File: config.mk
export PLATFORM = ihp-sg13g2
export DESIGN_NAME = counter_sequencer
export DESIGN_NICKNAME = d
export VERILOG_FILES = /design/src/rtl/counter_sequencer.sv
export SDC_FILE = /design/constraint.sdc
export NUM_CORES = 1
export LEC_CHECK = 0
export ABC_AREA = 1
export BUFFER_PORTS_ARGS = -buffer_cell sg13g2_buf_2
export CORE_MARGIN = 18
export CORE_UTILIZATION = 54
export CTS_BUF_LIST = sg13g2_buf_4
export DETAILED_ROUTE_END_ITERATION = 8
export PLACE_DENSITY_LB_ADDON = 0.15
export SYNTH_ARGS = -nofsm -noshare
export SYNTH_HDL_FRONTEND = slang
export SYNTH_SLANG_ARGS = --single-unit
File: constraint.sdc
create_clock -name clk -period 2.3 [get_ports clk]
set_input_delay 0.46 -clock clk [delete_from_list [all_inputs] [get_ports clk]]
set_output_delay 0.46 -clock clk [all_outputs]
set_load 0.01 [all_outputs]
File: src/rtl/counter_sequencer.sv
// counter_sequencer: run-controller that clears, counts and holds an up_counter at a programmed terminal value
module counter_sequencer #(
    parameter int WIDTH = 8
) (
    input  logic             clk,
    input  logic             reset,
    input  logic             start,
    input  logic             stop,
    input  logic             pause,
    input  logic             auto_reload,
    input  logic [WIDTH-1:0] terminal,
    input  logic [WIDTH-1:0] cnt_value,
    output logic             cnt_enable,
    output logic             cnt_clear,
    output logic             busy,
    output logic             done,
    output logic [7:0]       reload_cnt
);
    typedef enum logic [2:0] {IDLE, CLEAR, RUN, PAUSE, DONE} state_t;
    state_t           state;
    logic [WIDTH-1:0] term_q;
    logic             reload_q;
    // Run FSM; every output is a register updated alongside the state
    always_ff @(posedge clk) begin
        if (!reset) begin
            state      <= IDLE;
            cnt_enable <= 1'b0;
            cnt_clear  <= 1'b1;
            busy       <= 1'b0;
            done       <= 1'b0;
            reload_cnt <= 8'd0;
            term_q     <= '0;
            reload_q   <= 1'b0;
        end else begin
            done      <= 1'b0;
            cnt_clear <= 1'b0;
            if (stop && state != IDLE) begin
                state      <= IDLE;
                cnt_enable <= 1'b0;
                busy       <= 1'b0;
            end else begin
                case (state)
                    IDLE: if (start && !stop) begin
                        state      <= CLEAR;
                        busy       <= 1'b1;
                        term_q     <= terminal;
                        reload_q   <= auto_reload;
                        reload_cnt <= 8'd0;
                        cnt_clear  <= 1'b1;
                    end
                    CLEAR: if (term_q == '0) begin
                        state <= DONE;
                        done  <= 1'b1;
                    end else begin
                        state      <= RUN;
                        cnt_enable <= 1'b1;
                    end
                    // Terminal check uses T-1: the counter takes its last increment on the edge we stop enabling
                    RUN: if (cnt_enable && cnt_value == term_q - WIDTH'(1)) begin
                        state      <= DONE;
                        done       <= 1'b1;
                        cnt_enable <= 1'b0;
                    end else if (pause) begin
                        state      <= PAUSE;
                        cnt_enable <= 1'b0;
                    end
                    PAUSE: if (!pause) begin
                        state      <= RUN;
                        cnt_enable <= 1'b1;
                    end
                    DONE: if (reload_q) begin
                        state      <= CLEAR;
                        cnt_clear  <= 1'b1;
                        reload_cnt <= reload_cnt + 8'd1;
                    end else begin
                        state <= IDLE;
                        busy  <= 1'b0;
                    end
                    default: begin
                        state      <= IDLE;
                        busy       <= 1'b0;
                        cnt_enable <= 1'b0;
                    end
                endcase
            end
        end
    end
endmodule

==> metrics.md, run 1 <==
| Metric | Value |
|---|---|
| Die Span X | 103 um |
| Buf+Inv Stages, Crit Path | 2 |
| CTS Buffer Depth | 2 |
| FF-to-FF End | reload_cnt[7] |
| Final Hold Viols | 0 |
| Seq pwr share | 59.6% |
| Post-CTS sizing | 0 |
| # fillers | 225 |
| Final worst path period share | 67.3% |
| Final setup fails | 0 |
| DRT iter0 DRCs | 102 |
| Post-route antenna net violation count | 0 |
| Hold path depth | 2 |
| Worst rel slew slack | 90.4% |
| FF+latch count, synth | 24 |
| FF-to-FF Start | state[1] |
| R2R setup slack | 0.75 ns |
| Die area | 10,500 um2 |
| Total number of vias | 1,129 |
| Detailed Place HPWL | 3500 um |
| CTS Hold Bufs | 0 |
| Area Growth Syn to Fin | 22.4% |
| Row count | 17 |
| Vias in the first global route | 1,145 |
| Cell repeated most along the worst path | nand2_2 |
| CP max FO | 6 |
| Measured slew at the worst slew-check pin | 0.241 ns |
| F_max | 646 MHz |
| Max-cap viol count | 0 |
| Critical Path Slowest Stage Cell | dfrbpq_1 |
| Clk pwr share | 14.3% |
| Sw Share | 25.2% |
| Sink Count | 24 |
| N_diodes | 0 |
| CTS Buf Count | 5 |
| Max-fanout violation count | 0 |
| CTS tree | done |
| Min-delay worst type | reg2reg |
| Yosys warns | 1 |
| CP top delay family | simple AND/OR/NAND/NOR gates |
| Reg clk slew, reported paths | 0.04 ns |
| WL/cell | 18.0 um |
| Reg2Reg Depth | 14 |
| Slew Limit Fails | 0 |
| Final net count | 252 |
| Core ar. | 4260 um2 |
| Most common cell after layout, fill and taps aside | buf_2 |
| Total gr overflow | 0 |
| Area after DPL | 2860 um2 |
| H-tree depth | 2 |
| Io pins | 34 |
| Worst Path Required | 2.37 ns |
| Hold Path Sink | reload_cnt[1] |
| Crit. End Element | flop |
| Post-synth top flop | dfrbpq_1 |
| First-pass GRT wire length | 6670 um |
| Pre-Repair DR Iteration Count | 4 |
| Pwr Total | 1.14 mW |
| Post-CTS setup buffers | 0 |
| Most frequent cells in the layout | buf_2, nand2_1, dfrbpq_1, tiehi, inv_1 |
| Well Taps | 0 |
| Cell-internal power | 852 uW |
| Setup repair after global routing missed its margin | no |
| PwrDens | 389 nW/um2 |
| Crit path DAT | 1.61 ns |
| Routed wire length | 4100 um |
| Number of remaining DRC errors | 0 |
| Hold_ws | 0.306 ns |
| Clk Latency, worst-skew pair | 0.19 ns |
| Tot GR Track Use | 5.80% |
| Synth Cell Area | 2400 um2 |
| Starting Density | 56.3% |
| Post-Syn Instances | 167 |
| Die Height | 103 um |
| Status | finished clean |
| Largest net degree at the start of global routing | 9 |
| Leak pwr | 94.2 nW |
| Share of post-route cells with drive strength above 1 | 21.9% |
| Root buffer cell | buf_4 |
| Cell breakdown of the critical path | nor2_2 -> nand2_2 -> inv_2 -> nand3_1 -> nand2_2 -> nand3_1 -> inv_2 -> nand2_2 -> nor2b_2 -> nand2_2 -> nor2b_2 -> nand2_2 -> xor2_1 -> nor2_1 |
| Hold path start | reload_cnt[1] |
| Peak supply drop | 3.68 mV |
| Seq/Total Area, Yosys | 49.1% |
| Crit path kind | reg2reg |
| Drt via density | 4.95 |
| Critical Path Start Type | flop |
| P_sw | 288 uW |
| Initial antenna violation count | 0 |
| GPL Wtd Cong | 0.510 |
| # port buffers | 33 |
| Sum Neg Setup Slack | 0 ns |
| Syn avg cell area | 14.4 um2 |
| Logic pwr share | 26.1% |
| Cell area after layout | 2930 um2 |
| Unique cell type count in the Yosys netlist | 21 |
| Final min period | 1.55 ns |
| Critical Path Max Stage Delay | 0.22 ns |
| Clock skew | 0.000983 ns |
==> routing by layer <==
layer	share of wire (%)	routed length, um	track usage [%]
Metal5	0	0	0
Metal4	1.9	77	0
Metal3	40	1660	8.49
Metal2	58	2370	15.7
==> layout make-up <==
type / count / area (um2) / area share [%]
timing repair buffer: 37 / 328 / 11.2
multi-input combinational: 115 / 1050 / 35.9
tie: 24 / 174 / 5.94
clock buffer: 5 / 72.6 / 2.47
sequential: 24 / 1180 / 40.1
inverter: 23 / 129 / 4.39
==> worst reg2reg max path: cells and delay by family (launching register included) <==
kind / cells / stage delay [ns]
and+or+nand+nor: 11 / 1.02
xor gates and xnor gates: 1 / 0.10
DFF: 1 / 0.22
buffers and inverters: 2 / 0.10
==> registers in the layout (all words and copies together), names as in the netlist <==
register    count
busy            1
reload_q        1
done            1
reload_cnt      8
cnt_enable      1
cnt_clear       1
term_q          8
state           3
==> Yosys cell counts (all sizes together), types with 4 or more instances <==
cell type  count  area share [%]
nor3           8             3.0
o21ai         12             4.5
nand3         13             4.9
nand2         31              10
xor2           4             2.4
nor2          17             5.6
buf            4             1.3
a21oi         14             5.3
dfrbpq        24              49
nor2b          5             2.2
inv           23             5.4
xnor2          6             3.6
==> metrics by stage <==
step                util, %  cells  setup slack (ns)
floorplan                 -    190             0.853
global placement       67.2    223             0.707
detailed placement     67.2    223             0.595
CTS                    68.9    228             0.739
global route           68.9    228             0.527
finish                 68.9    228             0.752
==> power groups by stage <==
stage                     clock (mW)  combinational, mW  sequential, mW
after global routing           0.188              0.345           0.684
after detailed placement           0              0.297           0.687
after CTS                      0.170              0.299           0.680
after global placement             0              0.283           0.683
after floorplan                    0              0.223           0.682
final                          0.163              0.298           0.679
==> cell families (layout without fill, tap and decap cells) <==
logic type / Yosys count / after routing / share of synthesized area, %
flip-flops: 24 / 24 / 49.1
XOR/XNOR: 10 / 10 / 6.06
AND/OR/NAND/NOR: 78 / 78 / 27.6
buffers and inverters: 27 / 65 / 6.66
other: 1 / 24 / 0.303
AO/OA/AOI/OAI: 27 / 27 / 10.4
==> worst max path at each step <==
| stage | startpoint | slack (ns) | end | depth (start not counted) |
|---|---|---|---|---|
| after floorplan | stop | 0.85 | reload_cnt[7] | 12 |
| after global placement | stop | 0.71 | reload_cnt[7] | 13 |
| after detailed placement | stop | 0.59 | reload_cnt[7] | 13 |
| after CTS | state[1] | 0.74 | reload_cnt[7] | 14 |
| after global routing | term_q[1] | 0.53 | cnt_enable | 12 |
| final | state[1] | 0.75 | reload_cnt[7] | 14 |
No activity file was read; power rests on OpenSTA's default activity.
==> run 2: changes to the inputs <==
--- a/config.mk
+++ b/config.mk
@@ -5,7 +5,7 @@
 export SDC_FILE = /design/constraint.sdc
 export NUM_CORES = 1
 export LEC_CHECK = 0
-export ABC_AREA = 1
+export ABC_AREA = 0
 export BUFFER_PORTS_ARGS = -buffer_cell sg13g2_buf_2
 export CORE_MARGIN = 18
 export CORE_UTILIZATION = 54
==> constraint.sdc (replaced) <==
create_clock -name clk -period 1.6 [get_ports clk]
set_input_delay 0.32 -clock clk [delete_from_list [all_inputs] [get_ports clk]]
set_output_delay 0.32 -clock clk [all_outputs]
set_load 0.01 [all_outputs]
==> run 2 against run 1 <==
Against the previous run:
- maximum frequency increased by 9.2%
- largest power group unchanged
- clock skew rose by 0.0027 ns
- largest cell class is now multi-input gates
- highest routed layer unchanged
- worst hold slack gained 0.031 ns
==> metrics.md, run 2 <==
| Metric | Value |
|---|---|
| Yosys warns | 1 (unchanged) |
| Area after DPL | 2990 um2 (+4.4%) |
| Worst Path Required | 1.65 ns (-0.72 ns) |
| DRT iter0 DRCs | 51 (-50%) |
| Post-synth top flop | dfrbpq_1 |
| Share of post-route cells with drive strength above 1 | 21.7% (-0.23 points) |
| Well Taps | 0 (unchanged) |
| PwrDens | 412 nW/um2 (+6.0%) |
| Total number of vias | 1,187 (+5.1%) |
| Root buffer cell | buf_4 |
| Leak pwr | 93.7 nW (-0.53%) |
| Area Growth Syn to Fin | 21.6% |
| Cell area after layout | 3060 um2 (+4.3%) |
| Synth Cell Area | 2510 um2 (+4.9%) |
| Placed Instances | 207 (-7.2%) |
| Peak supply drop | 2.52 mV (-32%) |
| Final net count | 236 (-6.3%) |
| GPL Wtd Cong | 0.491 (-3.8%) |
| Total gr overflow | 0 (unchanged) |
| Worst rel slew slack | 86.6% (-3.8 points) |
| Clock skew | 0.00372 ns (+0.00274 ns) |
| CTS Buffer Depth | 2 (unchanged) |
| CTS Hold Bufs | 0 (unchanged) |
| Detailed Place HPWL | 3670 um (+4.7%) |
| Logic pwr share | 13.2% (-13 points) |
| Final worst path period share | 88.6% (+21 points) |
| Final min period | 1.42 ns (-0.130 ns) |
| Die Span X | 104 um (+1.6%) |
| Fin cells | 212 (-7.0%) |
| Unique cell type count in the Yosys netlist | 30 (+43%) |
| Critical Path Start Type | flop |
| Starting Density | 57.8% (+1.5 points) |
| P_sw | 221 uW (-23%) |
| Synth top cells by count | dfrbpq_1, nor2_1, and2_1 |
| Post-CTS setup buffers | 0 (unchanged) |
| Tot GR Track Use | 6.12% (+0.32 points) |
| Pre-Repair DR Iteration Count | 4 (unchanged) |
| Final Util | 70.3% (+1.4 points) |
| FF+latch count, synth | 24 (unchanged) |
| F_max | 705 MHz (+9.2%) |
| Hold_ws | 0.337 ns (+0.0313 ns) |
| Post-Syn Instances | 150 (-10%) |
| Crit path kind | reg2reg |
| Measured slew at the worst slew-check pin | 0.337 ns (+0.0957 ns) |
| Sink Count | 24 (unchanged) |
| Initial antenna violation count | 0 (unchanged) |
| Status | finished clean |
| Clk pwr share | 19.0% (+4.7 points) |
| First-pass GRT wire length | 7260 um (+9.0%) |
| CTS Buf Count | 5 (unchanged) |
| Post-route antenna net violation count | 0 (unchanged) |
| Die Height | 104 um (+1.6%) |
| Most frequent cell after synthesis | dfrbpq_1 |
| WL/cell | 21.2 um (+18%) |
| Min-delay worst type | reg2reg |
| Vias in the first global route | 1,226 (+7.1%) |
| Slew Limit Fails | 0 (unchanged) |
| Final setup fails | 0 (unchanged) |
| Io pins | 34 (unchanged) |
| Drt via density | 5.60 (+13%) |
| Routed wire length | 4500 um (+9.6%) |
| Cell-internal power | 1.04 mW (+22%) |
| Area contributors post-synth | dfrbpq_1, mux2_1, xnor2_1 |
| Max-cap viol count | 0 (unchanged) |
| Syn avg cell area | 16.8 um2 (+17%) |
| Seq pwr share | 67.8% (+8.2 points) |
| Most common cell after layout, fill and taps aside | buf_2 |
| Post-synth top area cell | dfrbpq_1 |
| Most frequent cells in the layout | buf_2, dfrbpq_1, tiehi |
| Seq/Total Area, Yosys | 46.8% (-2.3 points) |
| Setup repair after global routing missed its margin | no |
| Number of remaining DRC errors | 0 (unchanged) |
| Row count | 17 (unchanged) |
| Clk Latency, worst-skew pair | 0.19 ns (about the same) |
| N_diodes | 0 (unchanged) |
| Final Hold Viols | 0 (unchanged) |
| Sum Neg Setup Slack | 0 ns (unchanged) |
| Core ar. | 4350 um2 (+2.2%) |
| CTS tree | done |
| Reg clk slew, reported paths | 0.05 ns (about the same) |
| Sw Share | 17.6% (-7.7 points) |
| Yosys top cell area share | 46.8% (-2.3 points) |
| H-tree depth | 2 (unchanged) |
| Post-CTS sizing | 0 (unchanged) |
| Die area | 10,900 um2 (+3.2%) |
| Max-fanout violation count | 0 (unchanged) |
| CP max FO | 5 (-1) |
| R2R setup slack | 0.18 ns (-0.57 ns) |
| # port buffers | 33 (unchanged) |
| Largest net degree at the start of global routing | 9 (unchanged) |
| Largest regs | reload_cnt x8, term_q x8, state x3 |
| Crit. End Element | flop |
| Crit path DAT | 1.47 ns (-0.14 ns) |
==> run 2: cell count changes after synthesis, moves of 5 or more <==
| cell | previous run | this run |
|---|---|---|
| nand2_2 | 5 | 0 |
| nand2_1 | 26 | 9 |
| mux2_1 | 0 | 11 |
| xnor2_1 | 6 | 11 |
| o21ai_1 | 12 | 5 |
| nor3_1 | 8 | 3 |
| inv_1 | 21 | 7 |
| nand3_1 | 13 | 6 |
| and2_1 | 0 | 13 |
| a21oi_1 | 14 | 8 |
==> run 2: power groups by stage <==
stage | combinational [mW] | sequential [mW] | clock (mW)
floorplan | 0.118 | 0.861 | 0
global placement | 0.158 | 0.863 | 0
detailed placement | 0.163 | 0.865 | 0
CTS | 0.164 | 0.854 | 0.246
global route | 0.184 | 0.856 | 0.274
finish | 0.166 | 0.854 | 0.239
==> run 2: metal layers <==
layer | wire length (um) | vias up | track usage (%)
Metal2 | 2430 | 505 | 16.1
Metal4 | 231 | 0 | 0.407
Metal5 | 0 | - | 0
Metal1 | - | 633 | -
Metal3 | 1840 | 49 | 8.95
==> run 2: area by class of cell <==
type,count,area (um2)
Tie cell,24,174
Timing Repair Buffer,38,343
Fill cell,221,1290
Sequential cell,24,1180
Clock buffer,5,72.6
Multi-Input combinational cell,114,1260
Inverter,7,38.1
==> run 2: worst max-delay path: stages, from the launching register on <==
cell	delay (ns)
dfrbpq_1	0.21
or4_2	0.28
nor4_1	0.16
xnor2_1	0.12
or3_1	0.18
or4_2	0.21
a21oi_1	0.11
==> run 2: worst paths after layout <==
check | from | to | depth (start not counted)
max | term_q[0] | done | 6
max reg2reg | term_q[0] | done | 6
min | reload_cnt[6] | reload_cnt[6] | 2
min reg2reg | reload_cnt[6] | reload_cnt[6] | 2
==> run 2: metrics by stage <==
stage | total power [mW] | setup WS (ns)
6_report | 1.26 | 0.182
5_1_grt | 1.31 | 0.0844
4_1_cts | 1.26 | 0.186
3_5_place_dp | 1.03 | 0.208
3_3_place_gp | 1.02 | 0.232
2_1_floorplan | 0.979 | 0.358
==> run 2: logic make-up (layout without fill, tap and decap cells) <==
group	Yosys count	after routing	share of synthesized area [%]
AO/OA/AOI/OAI	16	16	6.42
buffers and inverters	11	50	3.03
multiplexers	12	12	8.73
other	1	24	0.289
XOR/XNOR	16	16	9.24
AND/OR/NAND/NOR	70	70	25.5
flip-flops	24	24	46.8
==> run 3: changes to the inputs <==
--- a/config.mk
+++ b/config.mk
@@ -9,7 +9,7 @@
 export BUFFER_PORTS_ARGS = -buffer_cell sg13g2_buf_2
 export CORE_MARGIN = 18
 export CORE_UTILIZATION = 54
-export CTS_BUF_LIST = sg13g2_buf_4
+export CTS_BUF_LIST = sg13g2_buf_8
 export DETAILED_ROUTE_END_ITERATION = 8
 export PLACE_DENSITY_LB_ADDON = 0.15
 export SYNTH_ARGS = -nofsm -noshare
==> constraint.sdc (replaced) <==
create_clock -name clk -period 1.6 [get_ports clk]
set_input_delay 0.16 -clock clk [delete_from_list [all_inputs] [get_ports clk]]
set_output_delay 0.16 -clock clk [all_outputs]
set_load 0.01 [all_outputs]
==> run 3 against run 2 <==
Against the previous run:
- clock power grew 55%
- routed wire length up 0.47%
- sequential power barely moved
- global-route usage hardly changed
- first-iteration DRC count down 16%
- largest cell class unchanged
- clock-buffer cell count stayed put
- non-clock buffer count did not move
- via count shrank 4.5%
==> metrics.md, run 3 (synthesized netlist as in run 2, its figures left out) <==
| Metric | Value |
|---|---|
| Post-CTS sizing | 0 (unchanged) |
| Routed wire length | 4520 um (+0.47%) |
| Reg clk slew, reported paths | 0.03 ns (-0.02 ns) |
| Max-fanout violation count | 0 (unchanged) |
| Starting Density | 57.8% (unchanged) |
| WL/cell | 21.3 um (+0.47%) |
| Critical Path Max Stage Delay | 0.28 ns (about the same) |
| Pre-Repair DR Iteration Count | 4 (unchanged) |
| Crit path kind | reg2reg |
| Leak pwr | 93.7 nW (about the same) |
| Largest net degree at the start of global routing | 9 (unchanged) |
| Metal4 wire length | 45 um (-81%) |
| Max-cap viol count | 0 (unchanged) |
| Peak supply drop | 3.36 mV (+33%) |
| Row count | 17 (unchanged) |
| Sink Count | 24 (unchanged) |
| Share of post-route cells with drive strength above 1 | 21.7% (unchanged) |
| Cell-internal power | 1.16 mW (+11%) |
| Min-delay worst type | in2reg |
| Die Span X | 104 um (unchanged) |
| Clk pwr share | 26.6% (+7.6 points) |
| Most common cell after layout, fill and taps aside | buf_2 |
| Detailed Place HPWL | 3700 um (+0.69%) |
| Final min period | 1.37 ns (-0.0524 ns) |
| P_sw | 235 uW (+6.4%) |
| Measured slew at the worst slew-check pin | 0.359 ns (+0.0217 ns) |
| Critical Path Slowest Stage Cell | or4_2 |
| Crit path DAT | 1.37 ns (-0.10 ns) |
| F_max | 732 MHz (+3.8%) |
| CP max FO | 5 (unchanged) |
| Clock skew | 0.00312 ns (-0.000606 ns) |
| WL Metal3 | 1830 um (-0.33%) |
| Post-route antenna net violation count | 0 (unchanged) |
| Top sig layer | Metal4 |
| Total gr overflow | 0 (unchanged) |
| Worst rel slew slack | 85.7% (-0.86 points) |
| Setup repair after global routing missed its margin | no |
| Worst Path Required | 1.60 ns (-0.05 ns) |
| Logic pwr share | 11.8% (-1.4 points) |
| Critical Path Start Type | flop |
| Area Growth Syn to Fin | 23.2% |
| CTS Hold Bufs | 0 (unchanged) |
| Multi-input gate area | 1260 um2 (unchanged) |
| Tot GR Track Use | 6.17% (+0.048 points) |
| Final worst path period share | 85.4% (-3.3 points) |
| CTS Buf Count | 5 (unchanged) |
| GPL Wtd Cong | 0.489 (-0.27%) |
| Cell breakdown of the critical path | or4_2 -> or2_2 -> mux2_1 -> a21oi_2 -> nor4_1 -> a221oi_1 |
| Register Area | 1180 um2 (unchanged) |
| Final setup fails | 0 (unchanged) |
| Io pins | 34 (unchanged) |
| Sw Share | 16.9% (-0.64 points) |
| Pwr Total | 1.39 mW (+10%) |
| Die Height | 104 um (unchanged) |
| WL Metal2 | 2640 um (+8.8%) |
| N_diodes | 0 (unchanged) |
| Most frequent cells in the layout | buf_2, dfrbpq_1, tiehi |
| Placed Instances | 207 (unchanged) |
| Final net count | 236 (unchanged) |
| Number of remaining DRC errors | 0 (unchanged) |
| Largest regs | reload_cnt x8, term_q x8, state x3 |
| Crit. End Element | flop |
| DRT iter0 DRCs | 43 (-16%) |
| Core ar. | 4350 um2 (unchanged) |
| First-pass GRT wire length | 7220 um (-0.59%) |
| # port buffers | 33 (unchanged) |
| Sum Neg Setup Slack | 0 ns (unchanged) |
| H-tree depth | 2 (unchanged) |
| Die area | 10,900 um2 (unchanged) |
| Initial antenna violation count | 0 (unchanged) |
| CTS Buffer Depth | 2 (unchanged) |
| Clk Latency, worst-skew pair | 0.14 ns (-0.05 ns) |
| Fin cells | 212 (unchanged) |
| Drt via density | 5.34 (-4.5%) |
| Well Taps | 0 (unchanged) |
| Total number of vias | 1,133 (-4.5%) |
| Status | finished clean |
| PwrDens | 449 nW/um2 (+9.0%) |
| Vias in the first global route | 1,225 (-0.082%) |
| Root buffer cell | buf_8 |
| CTS tree | done |
| Post-CTS setup buffers | 0 (unchanged) |
| # fillers | 213 (-3.6%) |
| Final Hold Viols | 0 (unchanged) |
| Seq pwr share | 61.6% (-6.2 points) |
| Slew Limit Fails | 0 (unchanged) |
[run 3: area by class of cell]
| class | instances | area share [%] |
|---|---|---|
| tie | 24 | 5.62 |
| clock buffer | 5 | 3.81 |
| multi-input combinational | 114 | 40.5 |
| sequential | 24 | 37.9 |
| timing repair buffer | 38 | 10.9 |
| inverter | 7 | 1.23 |
[run 3: worst max-delay path, delay by kind of cell, from the launching register on]
family | cells | cell delay, ns
DFF | 1 | 0.21
AOI/OAI and AO/OA | 2 | 0.16
and+or+nand+nor | 3 | 0.70
muxes | 1 | 0.15
[run 3: through the flow]
| step | worst slack, ns | instance area (um2) | utilization [%] | hold WS [ns] |
|---|---|---|---|---|
| 5_1_grt | 0.146 | 3100 | 71.3 | 0.265 |
| 3_5_place_dp | 0.261 | 2980 | 68.5 | 0.324 |
| 2_1_floorplan | 0.358 | 2680 | - | 0.304 |
| 6_report | 0.234 | 3100 | 71.3 | 0.259 |
| 3_3_place_gp | 0.314 | 2980 | 68.5 | 0.319 |
| 4_1_cts | 0.255 | 3100 | 71.3 | 0.252 |
[run 3: path summary, 6_finish.rpt]
check                                   start             to  slack (ns)  cells after the start
worst max-delay path                term_q[0]       state[1]        0.23                      6
worst min-delay path                    start       state[0]        0.26                      3
worst max register to register      term_q[0]       state[1]        0.23                      6
worst min register to register  reload_cnt[6]  reload_cnt[6]        0.33                      2
[run 3: power by group through the flow]
stage	Combinational, mW	Sequential [mW]	Clock (mW)
2_1_floorplan	0.118	0.861	0
3_3_place_gp	0.157	0.863	0
3_5_place_dp	0.161	0.865	0
4_1_cts	0.162	0.858	0.378
5_1_grt	0.182	0.860	0.402
6_report	0.164	0.857	0.371
[run 3: routing by layer]
metal,global-route usage (%),vias to the layer above
Metal2,16.9,486
Metal4,0,0
Metal5,0,-
Metal3,8.82,12
Metal1,-,635
